This design was run with modified .lib files in place of the original ASAP7 PDK's. Gate delays, capacitances and power were changed (see the excerpt below), so these are not the results of the original ASAP7. The PDK's .lef, .gds and wire RC files are unchanged.

File: config.mk
export PLATFORM = asap7
export DESIGN_NAME = iir_out_formatter
export DESIGN_NICKNAME = d
export VERILOG_FILES = /design/src/rtl/iir_pkg.sv /design/src/rtl/iir_fmt_fifo.sv /design/src/rtl/iir_out_formatter.sv
export SDC_FILE = /design/constraint.sdc
export NUM_CORES = 1
export LEC_CHECK = 0
export BUFFER_PORTS_ARGS = -buffer_cell BUFx2_ASAP7_75t_R
export CAP_MARGIN = 15
export CORE_AREA = 1 1 10.2 10.4
export CORNER = WC
export DETAILED_ROUTE_END_ITERATION = 16
export DIE_AREA = 0 0 11.2 11.4
export PLACE_DENSITY = 0.81
export SLEW_MARGIN = 25
export SYNTH_ARGS = -nofsm -noshare
export SYNTH_HDL_FRONTEND = slang
export SYNTH_SLANG_ARGS = --single-unit
export WC_NLDM_LIB_FILES = /design/modified/asap7sc7p5t_AO_RVT_SS_nldm_211120.lib /design/modified/asap7sc7p5t_INVBUF_RVT_SS_nldm_220122.lib /design/modified/asap7sc7p5t_OA_RVT_SS_nldm_211120.lib /design/modified/asap7sc7p5t_SIMPLE_RVT_SS_nldm_211120.lib /design/modified/asap7sc7p5t_SEQ_RVT_SS_nldm_220123.lib
File: constraint.sdc
# times in ps, capacitances in fF
create_clock -name clk_21 -period 770 [get_ports clk_21]
set_clock_uncertainty 15 [all_clocks]
set_input_delay 77 -clock clk_21 [delete_from_list [all_inputs] [get_ports clk_21]]
set_output_delay 77 -clock clk_21 [all_outputs]
set_load 2 [all_outputs]
File: src/rtl/iir_pkg.sv
// Shared constants and sample types for the IIR output formatting path.
//   IIR_W / OUT_W        : raw IIR sample width and formatted sample width
//   SAT_CNT_W            : width of the optional saturation event counter
//   DROP_CNT_W           : width of the dropped-sample counter
package iir_pkg;

  localparam int unsigned IIR_W      = 20;
  localparam int unsigned OUT_W      = 8;
  localparam int unsigned SAT_CNT_W  = 16;
  localparam int unsigned DROP_CNT_W = 8;

  typedef logic [IIR_W-1:0] iir_sample_t;
  typedef logic [OUT_W-1:0] fmt_sample_t;

  // Result of scaling one IIR sample: clamped data plus the saturation flag.
  typedef struct packed {
    logic        sat;
    fmt_sample_t data;
  } fmt_result_t;

endpackage

File: src/rtl/iir_fmt_fifo.sv
// DEPTH x 8 synchronous FIFO with a registered head.
// A push on a full FIFO is still accepted when a pop happens in the same cycle.
// Ports:
//   clk, rst      : clock, asynchronous active-high reset
//   push, wdata   : write request and formatted sample
//   ready         : consumer accept; pop = dout_valid & ready
//   dout          : registered head entry
//   dout_valid    : registered non-empty flag
//   drop_c        : combinational, high when a push is rejected (full, no pop)
module iir_fmt_fifo
  import iir_pkg::*;
#(
  parameter int unsigned DEPTH = 4
) (
  input  logic             clk,
  input  logic             rst,
  input  logic             push,
  input  logic [OUT_W-1:0] wdata,
  input  logic             ready,
  output logic [OUT_W-1:0] dout,
  output logic             dout_valid,
  output logic             drop_c
);

  localparam int unsigned PTR_W = (DEPTH > 1) ? $clog2(DEPTH) : 1;
  localparam int unsigned CNT_W = $clog2(DEPTH + 1);

  fmt_sample_t      mem [DEPTH];
  logic [PTR_W-1:0] wptr_q;
  logic [PTR_W-1:0] rptr_q;
  logic [PTR_W-1:0] rptr_inc;
  logic [CNT_W-1:0] count_q;
  logic [CNT_W-1:0] count_n;
  logic             full;
  logic             empty;
  logic             pop;
  logic             wr_en;
  fmt_sample_t      head_n;

  assign full     = (count_q == CNT_W'(DEPTH));
  assign empty    = (count_q == '0);
  assign pop      = dout_valid & ready;
  assign wr_en    = push & (~full | pop);
  assign drop_c   = push & full & ~pop;
  assign rptr_inc = rptr_q + PTR_W'(1);

  // Next occupancy and next head value after this cycle's push/pop.
  always_comb begin
    count_n = count_q;
    head_n  = dout;
    case ({wr_en, pop})
      2'b10:   count_n = count_q + CNT_W'(1);
      2'b01:   count_n = count_q - CNT_W'(1);
      default: count_n = count_q;
    endcase
    if (pop) begin
      // The entry behind the popped one is already stored when count > 1;
      // otherwise the only candidate for the new head is this cycle's write.
      if (count_q > CNT_W'(1)) begin
        head_n = mem[rptr_inc];
      end else if (wr_en) begin
        head_n = wdata;
      end
    end else if (empty && wr_en) begin
      head_n = wdata;
    end
  end

  // Storage array; no reset needed since occupancy gates every read.
  always_ff @(posedge clk) begin
    if (wr_en) begin
      mem[wptr_q] <= wdata;
    end
  end

  // Pointers, count and registered head.
  always_ff @(posedge clk or posedge rst) begin
    if (rst) begin
      wptr_q     <= '0;
      rptr_q     <= '0;
      count_q    <= '0;
      dout       <= '0;
      dout_valid <= 1'b0;
    end else begin
      if (wr_en) begin
        wptr_q <= wptr_q + PTR_W'(1);
      end
      if (pop) begin
        rptr_q <= rptr_inc;
      end
      count_q    <= count_n;
      dout       <= head_n;
      dout_valid <= (count_n != '0);
    end
  end

endmodule

File: src/rtl/iir_out_formatter.sv
// Formats the 20-bit IIR core output to 8 bits (round-half-up, unsigned
// saturation), aligns it with a delayed copy of the core's valid, and buffers
// results in a FIFO behind a valid/ready interface.
// Optional build macro IIR_SAT_CNT_EN adds the sat_cnt_21 saturation counter.
// Ports:
//   clk_21, rst_21      : clock, asynchronous active-high reset
//   iir_dv_21           : IIR core data_valid, delayed VLD_DLY cycles
//   iir_dout_21         : IIR core output sample (unsigned)
//   dout_21             : formatted sample at FIFO head (registered)
//   dout_valid_21       : FIFO non-empty (registered)
//   dout_ready_21       : consumer accept
//   ovf_21              : sticky overflow, a sample was dropped
//   drop_cnt_21         : dropped-sample count, saturating at 255
//   sat_cnt_21          : (IIR_SAT_CNT_EN) accepted saturated samples, saturating
module iir_out_formatter
  import iir_pkg::*;
#(
  parameter int unsigned SHIFT   = 8,
  parameter int unsigned DEPTH   = 4,
  parameter int unsigned VLD_DLY = 1
) (
  input  logic                  clk_21,
  input  logic                  rst_21,
  input  logic                  iir_dv_21,
  input  logic [IIR_W-1:0]      iir_dout_21,
  output logic [OUT_W-1:0]      dout_21,
  output logic                  dout_valid_21,
  input  logic                  dout_ready_21,
  output logic                  ovf_21,
  output logic [DROP_CNT_W-1:0] drop_cnt_21
`ifdef IIR_SAT_CNT_EN
  ,
  output logic [SAT_CNT_W-1:0]  sat_cnt_21
`endif
);

  // One extra bit so the rounding add cannot wrap.
  localparam int unsigned       CALC_W = IIR_W + 1;
  localparam logic [CALC_W-1:0] HALF   = CALC_W'(1) << (SHIFT - 1);
  localparam logic [CALC_W-1:0] OUT_MAX = CALC_W'((2 ** OUT_W) - 1);

  logic              vld_a;
  logic [CALC_W-1:0] rounded;
  fmt_result_t       fmt_res;
  logic              drop_c;

  // Valid delay line aligning the core's valid with its output data.
  generate
    if (VLD_DLY == 0) begin : g_no_dly
      assign vld_a = iir_dv_21;
    end else begin : g_dly
      logic [VLD_DLY-1:0] dly_q;
      always_ff @(posedge clk_21 or posedge rst_21) begin
        if (rst_21) begin
          dly_q <= '0;
        end else begin
          dly_q <= VLD_DLY'({dly_q, iir_dv_21});
        end
      end
      assign vld_a = dly_q[VLD_DLY-1];
    end
  endgenerate

  // Round-half-up scaling with unsigned clamp to the output width.
  always_comb begin
    rounded      = (CALC_W'(iir_dout_21) + HALF) >> SHIFT;
    fmt_res.sat  = (rounded > OUT_MAX);
    fmt_res.data = fmt_res.sat ? '1 : rounded[OUT_W-1:0];
  end

  iir_fmt_fifo #(
    .DEPTH(DEPTH)
  ) u_fifo (
    .clk        (clk_21),
    .rst        (rst_21),
    .push       (vld_a),
    .wdata      (fmt_res.data),
    .ready      (dout_ready_21),
    .dout       (dout_21),
    .dout_valid (dout_valid_21),
    .drop_c     (drop_c)
  );

  // Overflow flag and saturating drop counter.
  always_ff @(posedge clk_21 or posedge rst_21) begin
    if (rst_21) begin
      ovf_21      <= 1'b0;
      drop_cnt_21 <= '0;
    end else if (drop_c) begin
      ovf_21 <= 1'b1;
      if (drop_cnt_21 != '1) begin
        drop_cnt_21 <= drop_cnt_21 + DROP_CNT_W'(1);
      end
    end
  end

`ifdef IIR_SAT_CNT_EN
  // Counts only saturated samples that actually entered the FIFO.
  always_ff @(posedge clk_21 or posedge rst_21) begin
    if (rst_21) begin
      sat_cnt_21 <= '0;
    end else if (vld_a && !drop_c && fmt_res.sat && (sat_cnt_21 != '1)) begin
      sat_cnt_21 <= sat_cnt_21 + SAT_CNT_W'(1);
    end
  end
`endif

endmodule

File: asap7_excerpts/config.mk
# Some lines of asap7/config.mk
# The design's config.mk overrides what is set with ?=.
export DONT_USE_CELLS          = *x1p*_ASAP7* *xp*_ASAP7*
export DONT_USE_CELLS          += SDF* ICG*
export PLACE_DENSITY ?= 0.60
export MIN_ROUTING_LAYER       ?= M2
export MIN_CLK_ROUTING_LAYER   ?= M4
export MAX_ROUTING_LAYER       ?= M7
File: asap7_excerpts/tech.lef
# Some lines of asap7/lef/asap7_tech_1x_201209.lef
LAYER M2
  TYPE ROUTING ;
  DIRECTION HORIZONTAL ;
  WIDTH 0.018 ;
  PITCH 0.045 0.036 ;
END M2
LAYER M3
  TYPE ROUTING ;
  DIRECTION VERTICAL ;
  PITCH 0.036 ;
  WIDTH 0.018 ;
END M3
LAYER M4
  TYPE ROUTING ;
  DIRECTION HORIZONTAL ;
  PITCH 0.048 ;
  WIDTH 0.024 ;
END M4
LAYER M5
  TYPE ROUTING ;
  DIRECTION VERTICAL ;
  PITCH 0.048 ;
  WIDTH 0.024 ;
END M5
LAYER M6
  TYPE ROUTING ;
  DIRECTION HORIZONTAL ;
  PITCH 0.064 ;
  WIDTH 0.032 ;
END M6
LAYER M7
  TYPE ROUTING ;
  DIRECTION VERTICAL ;
  PITCH 0.064 ;
  WIDTH 0.032 ;
  TYPE ROUTING ;
  DIRECTION VERTICAL ;
END M7
# Some lines of asap7/lef/asap7sc7p5t_28_R_1x_220121a.lef
SITE asap7sc7p5t
  CLASS CORE ;
  SIZE 0.054 BY 0.270 ;
END asap7sc7p5t
File: asap7_excerpts/setRC.tcl
# Some lines of asap7/setRC.tcl
# kohm/um and fF/um, for estimates until the routed wires are extracted.
set_layer_rc -layer M2 -resistance 4.62311E-02 -capacitance 1.84542E-01
set_layer_rc -layer M3 -resistance 3.63251E-02 -capacitance 1.53955E-01
set_layer_rc -layer M4 -resistance 2.03083E-02 -capacitance 1.89434E-01
set_layer_rc -layer M5 -resistance 1.93005E-02 -capacitance 1.71593E-01
set_layer_rc -layer M6 -resistance 1.18619E-02 -capacitance 1.76146E-01
set_layer_rc -layer M7 -resistance 1.25311E-02 -capacitance 1.47030E-01
set_wire_rc -signal -resistance 3.23151E-02 -capacitance 1.73323E-01
set_wire_rc -clock -resistance 5.13971E-02 -capacitance 1.44549E-01
File: asap7_excerpts/modified/cells.lib
/* modified .lib: these are not the original PDK's values */
/* An excerpt, not the whole library; the values are the modified ones that the flow read. It holds,
   for a selection of cell families, the type with the most total area after synthesis of run 1.
   Some cells of the worst setup path after layout of run 1 are included. Delay tables are given for
   some arcs of that path, cut to the rows and columns near its slews and loads. Of an arc's
   conditions, only those that set its delay on the path are kept. Further tables are examples, with
   their first few index points only. All files have the units and conditions of the first.
   Everything else is left out. */
/* /design/modified/asap7sc7p5t_AO_RVT_SS_nldm_211120.lib (modified) */
library (asap7sc7p5t_AO_RVT_SS_nldm_211120) {
  delay_model : table_lookup;
  capacitive_load_unit (1,ff);
  leakage_power_unit : "1pW";
  time_unit : "1ps";
  voltage_unit : "1V";
  nom_voltage : 0.63;
  lu_table_template (delay_template_7x7_x1) {
    variable_1 : input_net_transition;
    variable_2 : total_output_net_capacitance;
  }
  cell (AO22x1_ASAP7_75t_R) {
    area : 0.13122;
    leakage_power () {
      value : 936.274;
    }
    pin (Y) {
      direction : output;
      function : "(A1 * A2) + (B1 * B2)";
    }
    pin (A1) {
      direction : input;
      capacitance : 0.406476;
    }
    pin (A2) {
      direction : input;
      capacitance : 0.445394;
    }
    pin (B1) {
      direction : input;
      capacitance : 0.432678;
    }
    pin (B2) {
      direction : input;
      capacitance : 0.462596;
    }
  }
  cell (AOI211x1_ASAP7_75t_R) {
    area : 0.17496;
    pin (Y) {
      direction : output;
      function : "(!A1 * !B * !C) + (!A2 * !B * !C)";
      timing () {
        related_pin : "A1";
        timing_sense : negative_unate;
        timing_type : combinational;
        cell_fall (delay_template_7x7_x1) {
          index_1 ("40, 80, 160");
          index_2 ("1.44, 2.88, 5.76");
          values ( \
            "51.832, 70.4933, 107.195", \
            "65.6592, 85.7231, 122.244", \
            "86.6587, 111.216, 152.9" \
          );
        }
      }
    }
    pin (A1) {
      direction : input;
      capacitance : 0.890055;
    }
    pin (A2) {
      direction : input;
      capacitance : 0.986149;
    }
    pin (B) {
      direction : input;
      capacitance : 0.959536;
    }
    pin (C) {
      direction : input;
      capacitance : 1.05816;
    }
  }
}
/* /design/modified/asap7sc7p5t_INVBUF_RVT_SS_nldm_220122.lib (modified) */
library (asap7sc7p5t_INVBUF_RVT_SS_nldm_211120) {
  lu_table_template (delay_template_7x7_x1) {
    variable_1 : input_net_transition;
    variable_2 : total_output_net_capacitance;
  }
  power_lut_template (power_template_7x7_x1) {
    variable_1 : input_transition_time;
    variable_2 : total_output_net_capacitance;
  }
  cell (BUFx3_ASAP7_75t_R) {
    area : 0.08748;
    pin (Y) {
      direction : output;
      function : "A";
      timing () {
        related_pin : "A";
        timing_sense : positive_unate;
        timing_type : combinational;
        cell_fall (delay_template_7x7_x1) {
          index_1 ("40, 80, 160");
          index_2 ("2.88, 5.76");
          values ( \
            "36.767, 41.9316", \
            "46.7017, 52.0925", \
            "59.6258, 65.5339" \
          );
        }
      }
    }
    pin (A) {
      direction : input;
      capacitance : 0.487797;
    }
  }
  cell (BUFx6f_ASAP7_75t_R) {
    area : 0.1458;
    leakage_power () {
      value : 4016.97;
    }
    pin (Y) {
      direction : output;
      function : "A";
      internal_power () {
        related_pin : "A";
        rise_power (power_template_7x7_x1) {
          index_1 ("5, 10");
          index_2 ("2.88, 5.76");
          values ( \
            "0.542902, 0.566007", \
            "0.536544, 0.559182" \
          );
        }
      }
    }
    pin (A) {
      direction : input;
      capacitance : 0.928969;
    }
  }
  cell (INVx1_ASAP7_75t_R) {
    area : 0.04374;
    leakage_power () {
      value : 466.724;
    }
    pin (Y) {
      direction : output;
      function : "!A";
    }
    pin (A) {
      direction : input;
      capacitance : 0.561403;
    }
  }
  cell (INVx8_ASAP7_75t_R) {
    area : 0.1458;
    pin (Y) {
      direction : output;
      function : "!A";
      timing () {
        related_pin : "A";
        timing_sense : negative_unate;
        timing_type : combinational;
        cell_rise (delay_template_7x7_x1) {
          index_1 ("80, 160");
          index_2 ("5.76, 11.52");
          values ( \
            "32.7465, 45.0615", \
            "42.7265, 59.4675" \
          );
        }
      }
    }
    pin (A) {
      direction : input;
      capacitance : 4.14567;
    }
  }
}
/* /design/modified/asap7sc7p5t_OA_RVT_SS_nldm_211120.lib (modified) */
library (asap7sc7p5t_OA_RVT_SS_nldm_211120) {
  lu_table_template (delay_template_7x7_x1) {
    variable_1 : input_net_transition;
    variable_2 : total_output_net_capacitance;
  }
  cell (OA21x2_ASAP7_75t_R) {
    area : 0.10206;
    leakage_power () {
      value : 1746.98;
    }
    pin (Y) {
      direction : output;
      function : "(A1 * B) + (A2 * B)";
      timing () {
        related_pin : "B";
        timing_sense : positive_unate;
        timing_type : combinational;
        when : "(A1 * !A2)";
        cell_rise (delay_template_7x7_x1) {
          index_1 ("20, 40, 80");
          index_2 ("1.44, 2.88");
          values ( \
            "55.3237, 64.4199", \
            "63.0944, 72.1853", \
            "76.0533, 85.4093" \
          );
        }
      }
    }
    pin (A1) {
      direction : input;
      capacitance : 0.395014;
    }
    pin (A2) {
      direction : input;
      capacitance : 0.418051;
    }
    pin (B) {
      direction : input;
      capacitance : 0.409338;
    }
  }
}
/* /design/modified/asap7sc7p5t_SIMPLE_RVT_SS_nldm_211120.lib (modified) */
library (asap7sc7p5t_SIMPLE_RVT_SS_nldm_211120) {
  lu_table_template (delay_template_7x7_x1) {
    variable_1 : input_net_transition;
    variable_2 : total_output_net_capacitance;
  }
  power_lut_template (power_template_7x7_x1) {
    variable_1 : input_transition_time;
    variable_2 : total_output_net_capacitance;
  }
  cell (AND4x1_ASAP7_75t_R) {
    area : 0.10206;
    leakage_power () {
      value : 899.21;
    }
    pin (Y) {
      direction : output;
      function : "(A * B * C * D)";
      timing () {
        related_pin : "A";
        timing_sense : positive_unate;
        timing_type : combinational;
        cell_rise (delay_template_7x7_x1) {
          index_1 ("5, 10");
          index_2 ("0.72, 1.44, 2.88");
          values ( \
            "38.7909, 45.2402, 56.1846", \
            "39.819, 46.2454, 57.1081" \
          );
        }
      }
    }
    pin (A) {
      direction : input;
      capacitance : 0.503286;
    }
    pin (B) {
      direction : input;
      capacitance : 0.464956;
    }
    pin (C) {
      direction : input;
      capacitance : 0.461651;
    }
    pin (D) {
      direction : input;
      capacitance : 0.479098;
    }
  }
  cell (NAND2x1_ASAP7_75t_R) {
    area : 0.08748;
    leakage_power () {
      value : 458.955;
    }
    pin (Y) {
      direction : output;
      function : "(!A) + (!B)";
      timing () {
        related_pin : "B";
        timing_sense : negative_unate;
        timing_type : combinational;
        cell_rise (delay_template_7x7_x1) {
          index_1 ("80, 160, 320");
          index_2 ("0.72, 1.44");
          values ( \
            "25.2339, 32.236", \
            "33.843, 43.5221", \
            "46.3265, 59.0242" \
          );
        }
      }
      internal_power () {
        related_pin : "B";
        rise_power (power_template_7x7_x1) {
          index_1 ("5, 10, 20");
          index_2 ("0.72, 1.44, 2.88");
          values ( \
            "0.171866, 0.177241, 0.181152", \
            "0.164807, 0.171538, 0.1762", \
            "0.159326, 0.162957, 0.169753" \
          );
        }
      }
    }
    pin (A) {
      direction : input;
      capacitance : 0.749168;
    }
    pin (B) {
      direction : input;
      capacitance : 0.7488;
    }
  }
  cell (NOR2x1_ASAP7_75t_R) {
    area : 0.08748;
    leakage_power () {
      value : 662.74;
    }
    pin (Y) {
      direction : output;
      function : "(!A * !B)";
      timing () {
        related_pin : "A";
        timing_sense : negative_unate;
        timing_type : combinational;
        cell_rise (delay_template_7x7_x1) {
          index_1 ("5, 10, 20");
          index_2 ("0.72, 1.44");
          values ( \
            "11.7135, 15.6196", \
            "13.0845, 17.0196", \
            "15.4578, 19.4223" \
          );
        }
      }
    }
    pin (A) {
      direction : input;
      capacitance : 0.864989;
    }
    pin (B) {
      direction : input;
      capacitance : 0.879202;
    }
  }
  cell (OR3x1_ASAP7_75t_R) {
    area : 0.08748;
    leakage_power () {
      value : 889.288;
    }
    pin (Y) {
      direction : output;
      function : "(A) + (B) + (C)";
    }
    pin (A) {
      direction : input;
      capacitance : 0.477786;
    }
    pin (B) {
      direction : input;
      capacitance : 0.444486;
    }
    pin (C) {
      direction : input;
      capacitance : 0.444939;
    }
  }
  cell (OR4x1_ASAP7_75t_R) {
    area : 0.10206;
    pin (Y) {
      direction : output;
      function : "(A) + (B) + (C) + (D)";
      timing () {
        related_pin : "D";
        timing_sense : positive_unate;
        timing_type : combinational;
        cell_fall (delay_template_7x7_x1) {
          index_1 ("10, 20, 40");
          index_2 ("11.52, 23.04");
          values ( \
            "148.349, 217.653", \
            "150.556, 219.865", \
            "154.526, 223.774" \
          );
        }
      }
    }
    pin (A) {
      direction : input;
      capacitance : 0.48197;
    }
    pin (B) {
      direction : input;
      capacitance : 0.443596;
    }
    pin (C) {
      direction : input;
      capacitance : 0.440092;
    }
    pin (D) {
      direction : input;
      capacitance : 0.456703;
    }
  }
  cell (TIEHIx1_ASAP7_75t_R) {
    area : 0.04374;
    leakage_power () {
      value : 0.58683;
    }
    pin (H) {
      direction : output;
      function : "1";
    }
  }
  cell (XNOR2x2_ASAP7_75t_R) {
    area : 0.16038;
    leakage_power () {
      value : 1279.18;
    }
    pin (Y) {
      direction : output;
      function : "(A * B) + (!A * !B)";
      timing () {
        related_pin : "A";
        timing_sense : positive_unate;
        timing_type : combinational;
        when : "B";
        cell_rise (delay_template_7x7_x1) {
          index_1 ("5, 10, 20");
          index_2 ("1.44, 2.88, 5.76");
          values ( \
            "30.6146, 36.2645, 46.0266", \
            "31.8851, 37.5371, 47.3001", \
            "34.3892, 40.0308, 49.7969" \
          );
        }
      }
    }
    pin (A) {
      direction : input;
      capacitance : 0.721753;
    }
    pin (B) {
      direction : input;
      capacitance : 0.687033;
    }
  }
}
/* /design/modified/asap7sc7p5t_SEQ_RVT_SS_nldm_220123.lib (modified) */
library (asap7sc7p5t_SEQ_RVT_SS_nldm_220123) {
  lu_table_template (delay_template_7x7) {
    variable_1 : input_net_transition;
    variable_2 : total_output_net_capacitance;
  }
  power_lut_template (passive_power_template_7x1) {
    variable_1 : input_transition_time;
  }
  cell (DFFASRHQNx1_ASAP7_75t_R) {
    area : 0.37908;
    leakage_power () {
      value : 1721.89;
    }
    pin (QN) {
      direction : output;
      function : "IQN";
      timing () {
        related_pin : "CLK";
        timing_sense : non_unate;
        timing_type : rising_edge;
        cell_fall (delay_template_7x7) {
          index_1 ("20, 40");
          index_2 ("2.88, 5.76");
          values ( \
            "145.546, 172.871", \
            "154.742, 182.048" \
          );
        }
      }
    }
    pin (CLK) {
      direction : input;
      capacitance : 0.342846;
      internal_power () {
        when : "(!D * !RESETN * !SETN * !QN)";
        rise_power (passive_power_template_7x1) {
          index_1 ("5, 10, 20");
          values ( \
            "0.241986, 0.240193, 0.237355" \
          );
        }
      }
    }
    pin (D) {
      direction : input;
      capacitance : 0.416971;
    }
    pin (RESETN) {
      direction : input;
      capacitance : 0.55618;
    }
    pin (SETN) {
      direction : input;
      capacitance : 0.810864;
    }
    ff (IQN,IQNN) {
      clear : "!SETN";
      clocked_on : "CLK";
      next_state : "!D";
      preset : "!RESETN";
    }
  }
}
Results with the modified .lib:
Word level (Yosys, flattened, before mapping). Memories as Yosys holds them, arrays and structs flattened. Cells that the tools add are included.

Output and inout bits: 18. Memory bits (writable): 32. Memories: 1. Register bits after elaboration: 26. Logic and storage cells: 43. Input bits: 24.

Memories: u_fifo.mem (words 4, bits a word 8, read ports 1, clocked after Yosys merged registers in 0, write ports 1, line iir_fmt_fifo.sv:28) `fmt_sample_t mem [DEPTH];`.

Equal/unequal tests: 5. $add $sub $neg: 6. Magnitude comparators: 2. Reduce and logical (&&, ||, !) cells: 6. Bitwise gates (word level): 7. Mux-type cells: 8.

Operators with widths (number): 2-to-1 mux 8 bit (5); adder 20 x 8 -> 21 bit (second input constant) (1); greater-than comparator 13 x 8 -> 1 bit (second input constant) (1); adder 8 x 1 -> 8 bit (second input constant) (1); != test 8 bit (second input constant) (1); case mux 3 bit (2 select lines) (1); adder 2 x 1 -> 2 bit (second input constant) (2); bitwise AND 1 bit (4); AND reduction 2 bit (2); adder 3 x 1 -> 3 bit (second input constant) (1); equality test 3 bit (second input constant) (1); greater-than comparator 3 x 1 -> 1 bit (second input constant) (1); logical NOT 3 bit (1); != test 3 bit (second input constant) (1); nonzero test 3 bit (1); subtractor 3 x 1 -> 3 bit (second input constant) (1); equality test 2 x 1 -> 1 bit (second input constant) (1); equality test 2 bit (second input constant) (1); 2-to-1 mux 1 bit (2); NOT 1 bit (2); nonzero test 2 bit (1); logical AND 1 bit (1); bitwise OR 1 bit (1).

Longest topological paths before layout. Gate-level depths: netlist of run 1.

Depth in word-level cells: 7. Mapped depth: 9. Gate-level depth less buffers: 5.

Cells and area by module. From an unflattened synthesis of run 1, not the netlist that was laid out.

Cell total of the unflattened synthesis: 353. Area total of the unflattened synthesis: 49.878 µm².

By module, submodules not included: iir_fmt_fifo (times used 1, sequential area each 15.396 µm², area an instance 39.220 µm², cells an instance 270); iir_out_formatter (times used 1, sequential area each 3.791 µm², area an instance 10.658 µm², cells an instance 83).

Worst setup path after synthesis of run 1. No wires, ideal clock.

Path type: register to register. Start: register u_fifo.dout_valid. End: memory u_fifo.mem[2][7] (netlist name). Period minus slack after synthesis: 577.6 ps. Data arrival time: 527.2 ps. Setup time: 35.4 ps. Buffers on the path: 3. Path slack: 192.4 ps. Stages on the path, launching flop included: 9. Required time: 719.6 ps. Path through: DFFASRHQNx1 > INVx8 > AOI211x1 > OR4x1 > BUFx6f > BUFx12f > NAND2x1 > OA21x2 > BUFx6f.

Word-level cells in the longest chain between the ends: 5.

Ends and longest elaborated chain: start: declaration (line iir_fmt_fifo.sv:21) `output logic dout_valid,`; start signal: assignment (line iir_fmt_fifo.sv:93) `dout_valid <= (count_n != '0);`; bitwise AND 1 bit (line iir_fmt_fifo.sv:42) `assign pop = dout_valid & ready;`; bitwise OR 1 bit (line iir_fmt_fifo.sv:43) `assign wr_en = push & (~full | pop);`; bitwise AND 1 bit (line iir_fmt_fifo.sv:43); 2-to-1 mux 1 bit (line iir_fmt_fifo.sv:71) `if (wr_en) begin`; 2-to-1 mux 1 bit (not written as such) (line iir_fmt_fifo.sv:72) `mem[wptr_q] <= wdata;`; end: declaration (line iir_fmt_fifo.sv:28).

No other way between the ends.

Final worst setup path of run 1.
Start: register u_fifo.dout_valid. End: memory u_fifo.mem[3][6] (netlist name).

Same word-level chain as after synthesis.

The excerpt's cells in the synthesized netlist of run 1.
Cells by type: DFFASRHQNx1 (number 26, total area 9.856 µm²); BUFx6f (number 36, total area 5.249 µm²); NAND2x1 (number 43, total area 3.762 µm²); OA21x2 (number 34, total area 3.470 µm²); XNOR2x2 (number 14, total area 2.245 µm²); OR3x1 (number 22, total area 1.925 µm²); OR4x1 (number 13, total area 1.327 µm²); INVx1 (number 23, total area 1.006 µm²); AND4x1 (number 8, total area 0.816 µm²); AO22x1 (number 6, total area 0.787 µm²); AOI211x1 (number 4, total area 0.700 µm²); NOR2x1 (number 8, total area 0.700 µm²); INVx8 (number 1, total area 0.146 µm²); BUFx3 (number 1, total area 0.087 µm²); TIEHIx1 (number 1, total area 0.044 µm²); other types (18) (number 93, total area 16.607 µm²); total (number 333, total area 48.726 µm²).

Slew, load and delay along the final worst setup path of run 1. Extracted parasitics: loads include the wires, and delays are computed at the effective capacitance, not at the whole load.

Path type: register to register. Clock arrival at the launching flip-flop: 78.3 ps.

Arcs: DFFASRHQNx1 (pins CLK->QN, edge in and out rise->fall, input wire delay 0.0 ps, input slew 39.1 ps, fanout 1, load capacitance 4.27 fF, cell delay 167.3 ps); INVx8 (pins A->Y, edge in and out fall->rise, input wire delay 0.4 ps, input slew 101.2 ps, fanout 8, load capacitance 5.48 fF, cell delay 34.6 ps); AOI211x1 (pins A1->Y, edge in and out rise->fall, input wire delay 0.5 ps, input slew 43.8 ps, fanout 4, load capacitance 3.90 fF, cell delay 84.7 ps); BUFx3 (pins A->Y, edge in and out fall->fall, input wire delay 0.2 ps, input slew 132.8 ps, fanout 6, load capacitance 3.70 fF, cell delay 56.8 ps); OR4x1 (pins D->Y, edge in and out fall->fall, input wire delay 0.2 ps, input slew 22.7 ps, fanout 16, load capacitance 11.80 fF, cell delay 150.4 ps); NAND2x1 (pins B->Y, edge in and out fall->rise, input wire delay 3.2 ps, input slew 170.2 ps, fanout 1, load capacitance 0.68 fF, cell delay 34.0 ps); OA21x2 (pins B->Y, edge in and out rise->rise, input wire delay 0.1 ps, input slew 39.5 ps, fanout 1, load capacitance 0.64 fF, cell delay 57.9 ps).

Data arrival time: 668.7 ps. Required time: 801.0 ps. Path slack: 132.4 ps.

Results with the modified .lib:
==> results.json, run 1 <==
{
  "startpoint_type": "register",
  "min_period_ps": 638,
  "yosysTopAreaCellShare_pct": 20.2,
  "tightest_slew_ps": 222,
  "end_kind": "register",
  "design_area_um2": 50.1,
  "clkTransAtPathRegs_ps": 39,
  "drt_drc_violations_left": 0,
  "drt_iter0_drc": 87,
  "slowest_stage": "DFFASRHQNx1",
  "yosysMostFrequentCell": "NAND2x1",
  "hold_buffers": 3,
  "cts-root-buf": "BUFx2",
  "post_layout_nonfiller_instances": 441,
  "rsz0062_at_grt": "false",
  "h-tree-depth": 3,
  "ys_async_sr_fraction_pct": 44.8,
  "io_pins": 42,
  "cp.arrival_ps": 669,
  "start_util_pct": 58.2,
  "overflow": 0,
  "worst_path_dominant_cell_family": "simple AND/OR/NAND/NOR gates",
  "multiInputGateArea_um2": 21.3,
  "dieArea_um2": 128,
  "finalHoldViolCount": 0,
  "drv_slew": 0,
  "cp_max_fo": 16,
  "synthCells": 333,
  "gp_congestion": 0.539,
  "synthTopCellsByCount": "NAND2x1, BUFx6f, OA21x2",
  "hold_path.class": "input port to register",
  "synth-main-ff-cell": "DFFHQNx1",
  "io_buffers": 34,
  "vias": 2964,
  "relSlewSlack_pct": 30.5,
  "postCtsSetupRepairBufs": 0,
  "cts_buffer_depth": 2,
  "cts_resized": 0,
  "tns_ps": 0,
  "diodes": 0,
  "grt.total_usage_pct": 7.65,
  "coreArea_um2": 83.8,
  "cp.required_ps": 801,
  "yosysUniqueCellTypes": 33,
  "grt_max_degree": 27,
  "fmax_mhz": 1570,
  "power_density_nw_per_um2": 6210,
  "finalCritPeriodShare_pct": 82.8,
  "cp_cell_sequence": "INVx8, AOI211x1, BUFx3, OR4x1, NAND2x1, OA21x2",
  "ys_warn_count": 1,
  "leakage_nw": 297,
  "placed_area_um2": 47.7,
  "grt_pass1_vias": 2718,
  "wl_um": 783,
  "yosysTopAreaCell": "DFFASRHQNx1",
  "synth-seq-cells": 58,
  "worstSetupPathType": "register to register",
  "grt_first_pass_wirelength_mm": 1.26,
  "n_fill_cell": 418,
  "rows": 34,
  "path_buf_inv": 2,
  "seqCellArea_um2": 19.2,
  "total_power_mw": 0.311,
  "peakVddDrop_mv": 1.69,
  "cts_buffers": 9,
  "cts_tree": "done",
  "avgSynthCellArea_um2": 0.146,
  "setup_viol": 0,
  "synth.area.top_cells": "DFFASRHQNx1, DFFHQNx1, BUFx6f",
  "postRouteAntennaNets": 0,
  "yosysSeqAreaShare_pct": 39.4,
  "wl_per_cell_um": 1.78,
  "fp.dieW_um": 11.2,
  "dp_cells": 416,
  "nets": 392,
  "cpPeakStageDelay_ps": 167,
  "syn2layout_area_growth_pct": 2.87,
  "netlist_area_um2": 48.7,
  "clock_sinks": 58,
  "status": "finished, final reports clean",
  "clkLatencyLatePin_ps": 78,
  "hpwlAfterDp_um": 545,
  "drive_gt1_share_pct": 36.5,
  "viasPerCell": 6.72,
  "die_y_um": 11.4,
  "maxCapViolations": 0,
  "drt_pass1_iterations": 3
}
[cell families after synthesis]
kind of cell           Yosys count  share of synthesized area [%]
AND/OR/NAND/NOR                114                           21.6
AO/OA/AOI/OAI                   67                           15.7
buffers and inverters           74                           16.9
flip-flops                      58                           39.4
other                            1                         0.0898
XOR/XNOR                        19                           6.25
[power by group]
group	internal (mW)	switching [mW]	total, mW
registers	0.114	0.0155	0.130
clock network	0.0348	0.0214	0.0563
logic	0.0685	0.0566	0.125
[stage by stage]
step	setup slack [ps]	hold slack [ps]	util (%)
3_3_place_gp	149	61.0	57.0
2_1_floorplan	192	36.9	-
6_report	132	15.5	59.8
3_5_place_dp	142	60.8	57.0
5_1_grt	113	8.64	59.8
4_1_cts	132	14.0	59.1
[cell usage in the layout, fill, tap and decap left out, types with 5 or more instances in the layout]
| master | netlist | layout |
|---|---|---|
| BUFx2 | 8 | 46 |
| OA21x2 | 34 | 34 |
| AND3x1 | 6 | 6 |
| XOR2x2 | 5 | 5 |
| AO21x1 | 7 | 7 |
| OA22x2 | 8 | 8 |
| XNOR2x2 | 14 | 14 |
| NOR2x1 | 8 | 8 |
| NAND2x1 | 43 | 43 |
| OR3x1 | 22 | 22 |
| TIEHIx1 | 1 | 26 |
| DFFHQNx1 | 32 | 32 |
| DFFASRHQNx1 | 26 | 26 |
| AO22x1 | 6 | 6 |
| OR4x1 | 13 | 13 |
| INVx1 | 23 | 23 |
| AND4x1 | 8 | 8 |
| BUFx3 | 1 | 10 |
[state kept, by name, summed over array words and instances, names as in the netlist]
register	count
u_fifo.dout	8
u_fifo.mem	32
u_fifo.count_q	3
g_dly.dly_q	1
u_fifo.rptr_q	2
u_fifo.dout_valid	1
drop_cnt_21	8
u_fifo.wptr_q	2
ovf_21	1
[cell type report]
cell class	count	share of cell area [%]
sequential	58	38.3
inverter	24	2.30
timing repair buffer	49	7.59
clock inverter	3	0.378
tap	68	3.96
multi-input combinational	200	42.4
clock buffer	13	2.82
tie	26	2.27
[worst paths after layout]
kind / from / end / slack, ps / cells past startpoint
setup reg to reg: u_fifo.dout_valid / u_fifo.mem[3][6] / 132 / 6
min in group asynchronous: rst_21 / u_fifo.dout[3] / 23 / 4
hold reg to reg: drop_cnt_21[7] / drop_cnt_21[7] / 88 / 1
hold / removal: iir_dv_21 / g_dly.dly_q / 15 / 3
setup / recovery: u_fifo.dout_valid / u_fifo.mem[3][6] / 132 / 6
max in group asynchronous: rst_21 / u_fifo.rptr_q[0] / 672 / 4
[worst register-to-register path: stages, from the launching register on]
cell         delay (ps)
DFFASRHQNx1         167
INVx8                35
AOI211x1             85
BUFx3                57
OR4x1               151
NAND2x1              37
OA21x2               58
[layer usage]
metal  routed length, µm  vias to the layer above  global-route usage, %  share of wire, %
M7                     0                        -                      0                 0
M6                     0                        0                      0                 0
M5                    17                        0                   1.91               2.2
M4                    78                       29                   2.92                10
M3                   391                      162                   15.1                50
M2                   296                     1630                   17.6                38
M1                     -                     1143                      -                 -
Power figures use the tool's default switching activity.
==> run 2: changes to the inputs <==
==> constraint.sdc (replaced) <==
# times in ps, capacitances in fF
create_clock -name clk_21 -period 670 [get_ports clk_21]
set_clock_uncertainty 15 [all_clocks]
set_input_delay 67 -clock clk_21 [delete_from_list [all_inputs] [get_ports clk_21]]
set_output_delay 67 -clock clk_21 [all_outputs]
set_load 2 [all_outputs]
Results with the modified .lib:
==> run 2 against run 1 <==
Routed wire length is 0.89% lower. Total power is 19% higher. Final area is 0.55% higher. Final cell count stayed put. Clock-buffer cell count is 2 higher. Fmax is 5.9% higher. Die area stayed put. Clock power is 39% higher. Combinational power is 18% higher. Critical endpoint is now u_fifo.mem[3][0].
==> results.json, run 2 (same netlist as run 1, synthesis figures left out) <==
{
  "drt_pass1_iterations": 4,
  "wl_per_cell_um": 1.76,
  "cpPeakStageDelay_ps": 166,
  "n_fill_cell": 405,
  "hpwlAfterDp_um": 555,
  "nets": 392,
  "timing.hold.ws_ps": 5.44,
  "setup_ws_ps": 68.1,
  "final_cell_mix": "BUFx2, NAND2x1, OA21x2",
  "leakage_nw": 301,
  "wl_um": 776,
  "power_density_nw_per_um2": 7370,
  "relSlewSlack_pct": 30.8,
  "coreArea_um2": 83.8,
  "rsz0062_at_grt": "false",
  "worstSetupPathType": "register to register",
  "dieArea_um2": 128,
  "grt_max_degree": 27,
  "io_pins": 42,
  "drt_drc_violations_left": 0,
  "drive_gt1_share_pct": 36.5,
  "cp.arrival_ps": 631,
  "finalCritPeriodShare_pct": 89.8,
  "cts-root-buf": "BUFx2",
  "tightest_slew_ps": 221,
  "finalHoldViolCount": 0,
  "slowest_stage": "DFFASRHQNx1",
  "cp.required_ps": 700,
  "cp_cell_sequence": "INVx8, AOI211x1, BUFx3, OR4x1, NAND2x1, OA21x2",
  "clkLatencyLatePin_ps": 77,
  "io_buffers": 34,
  "cts_resized": 0,
  "diodes": 0,
  "gp_congestion": 0.561,
  "maxCapViolations": 0,
  "drv_slew": 0,
  "clock_sinks": 58,
  "start_util_pct": 58.2,
  "fmax_mhz": 1660,
  "worst_path_dominant_cell_family": "simple AND/OR/NAND/NOR gates",
  "dpl_worst_slack_ps": 81.9,
  "peakVddDrop_mv": 2.00,
  "postRouteAntennaNets": 0,
  "placed_area_um2": 48.2,
  "largest_reg_flops": 32,
  "wl_m3_um": 378,
  "vias": 2916,
  "postCtsSetupRepairBufs": 0,
  "setup_viol": 0,
  "die_y_um": 11.4,
  "regMostFlops": "u_fifo.mem",
  "final_common_cell": "BUFx2",
  "end_kind": "register",
  "wl_m2_um": 296,
  "grt_first_pass_wirelength_mm": 1.28,
  "tns_ps": 0,
  "drt_iter0_drc": 103,
  "largestRegisters": "u_fifo.mem x32, drop_cnt_21 x8, u_fifo.dout x8",
  "hold_path.class": "input port to register",
  "rows": 34,
  "path_buf_inv": 2,
  "viasPerCell": 6.61,
  "design_area_um2": 50.4,
  "syn2layout_area_growth_pct": 3.44,
  "wl_m4_um": 76,
  "cts_tree": "done",
  "startpoint_type": "register",
  "cts_buffers": 9,
  "clkTransAtPathRegs_ps": 38,
  "status": "finished, final reports clean",
  "routed.top_layer": "M5",
  "h-tree-depth": 3,
  "grt.total_usage_pct": 7.73,
  "min_period_ps": 602,
  "grt_pass1_vias": 2773,
  "overflow": 0,
  "cp_max_fo": 16,
  "cts_buffer_depth": 2,
  "fp.dieW_um": 11.2
}
-- run 2: changes by cell type in the layout (fill, tap and decap cells not counted) --
cell     previous run  this run
BUFx10              2         3
BUFx12f             0         1
BUFx3              10        12
BUFx4f              2         0
INVx2               2         1
INVx3               1         0
-- run 2: final timing paths --
| check | from | to | slack [ps] | cells past startpoint |
|---|---|---|---|---|
| max | u_fifo.dout_valid | u_fifo.mem[3][0] | 68 | 6 |
| min | iir_dv_21 | g_dly.dly_q | 5 | 3 |
| max reg2reg | u_fifo.dout_valid | u_fifo.mem[3][0] | 68 | 6 |
| min reg2reg | drop_cnt_21[7] | drop_cnt_21[7] | 87 | 1 |
| max in group asynchronous | rst_21 | u_fifo.wptr_q[1] | 583 | 4 |
| min in group asynchronous | rst_21 | u_fifo.dout[0] | 14 | 4 |
-- run 2: cell type report --
| cell class | count | area (µm²) | area share [%] |
|---|---|---|---|
| Multi-Input combinational cell | 200 | 21.3 | 42.2 |
| Sequential cell | 58 | 19.2 | 38.1 |
| Timing Repair Buffer | 49 | 3.75 | 7.43 |
| Tap cell | 68 | 1.98 | 3.93 |
| Clock buffer | 15 | 1.88 | 3.73 |
| Inverter | 24 | 1.15 | 2.29 |
| Tie cell | 26 | 1.14 | 2.26 |
| Clock inverter | 1 | 0.0583 | 0.116 |
-- run 2: per-stage QoR --
step           total power, mW  std cells  utilization [%]
6_report                 0.372        441             60.2
5_1_grt                  0.384        441             60.2
4_1_cts                  0.373        441             60.2
3_5_place_dp             0.297        422             57.6
3_3_place_gp             0.294        422             57.6
2_1_floorplan            0.299        358                -
-- run 2: tightest hold or removal path, stage by stage --
cell and delay, ps:
BUFx2 22, BUFx2 24, BUFx2 24
-- run 2: layer usage --
metal / vias to the layer above / GRT usage [%]
M1: 1143 / -
M5: 0 / 1.94
M2: 1588 / 18.2
M7: - / 0
M3: 154 / 14.9
M6: 0 / 0
M4: 31 / 2.79
-- run 2: timing repair --
item,in CTS,in global routing
hold buffers,3,0
hold endpoints to repair,27,0
endpoints found under the setup margin,0,0
-- run 2: where the power goes --
part	total, mW	internal, mW	switching [mW]
Combinational	0.148	0.0793	0.0688
Sequential	0.145	0.131	0.0141
Clock	0.0782	0.0539	0.0243
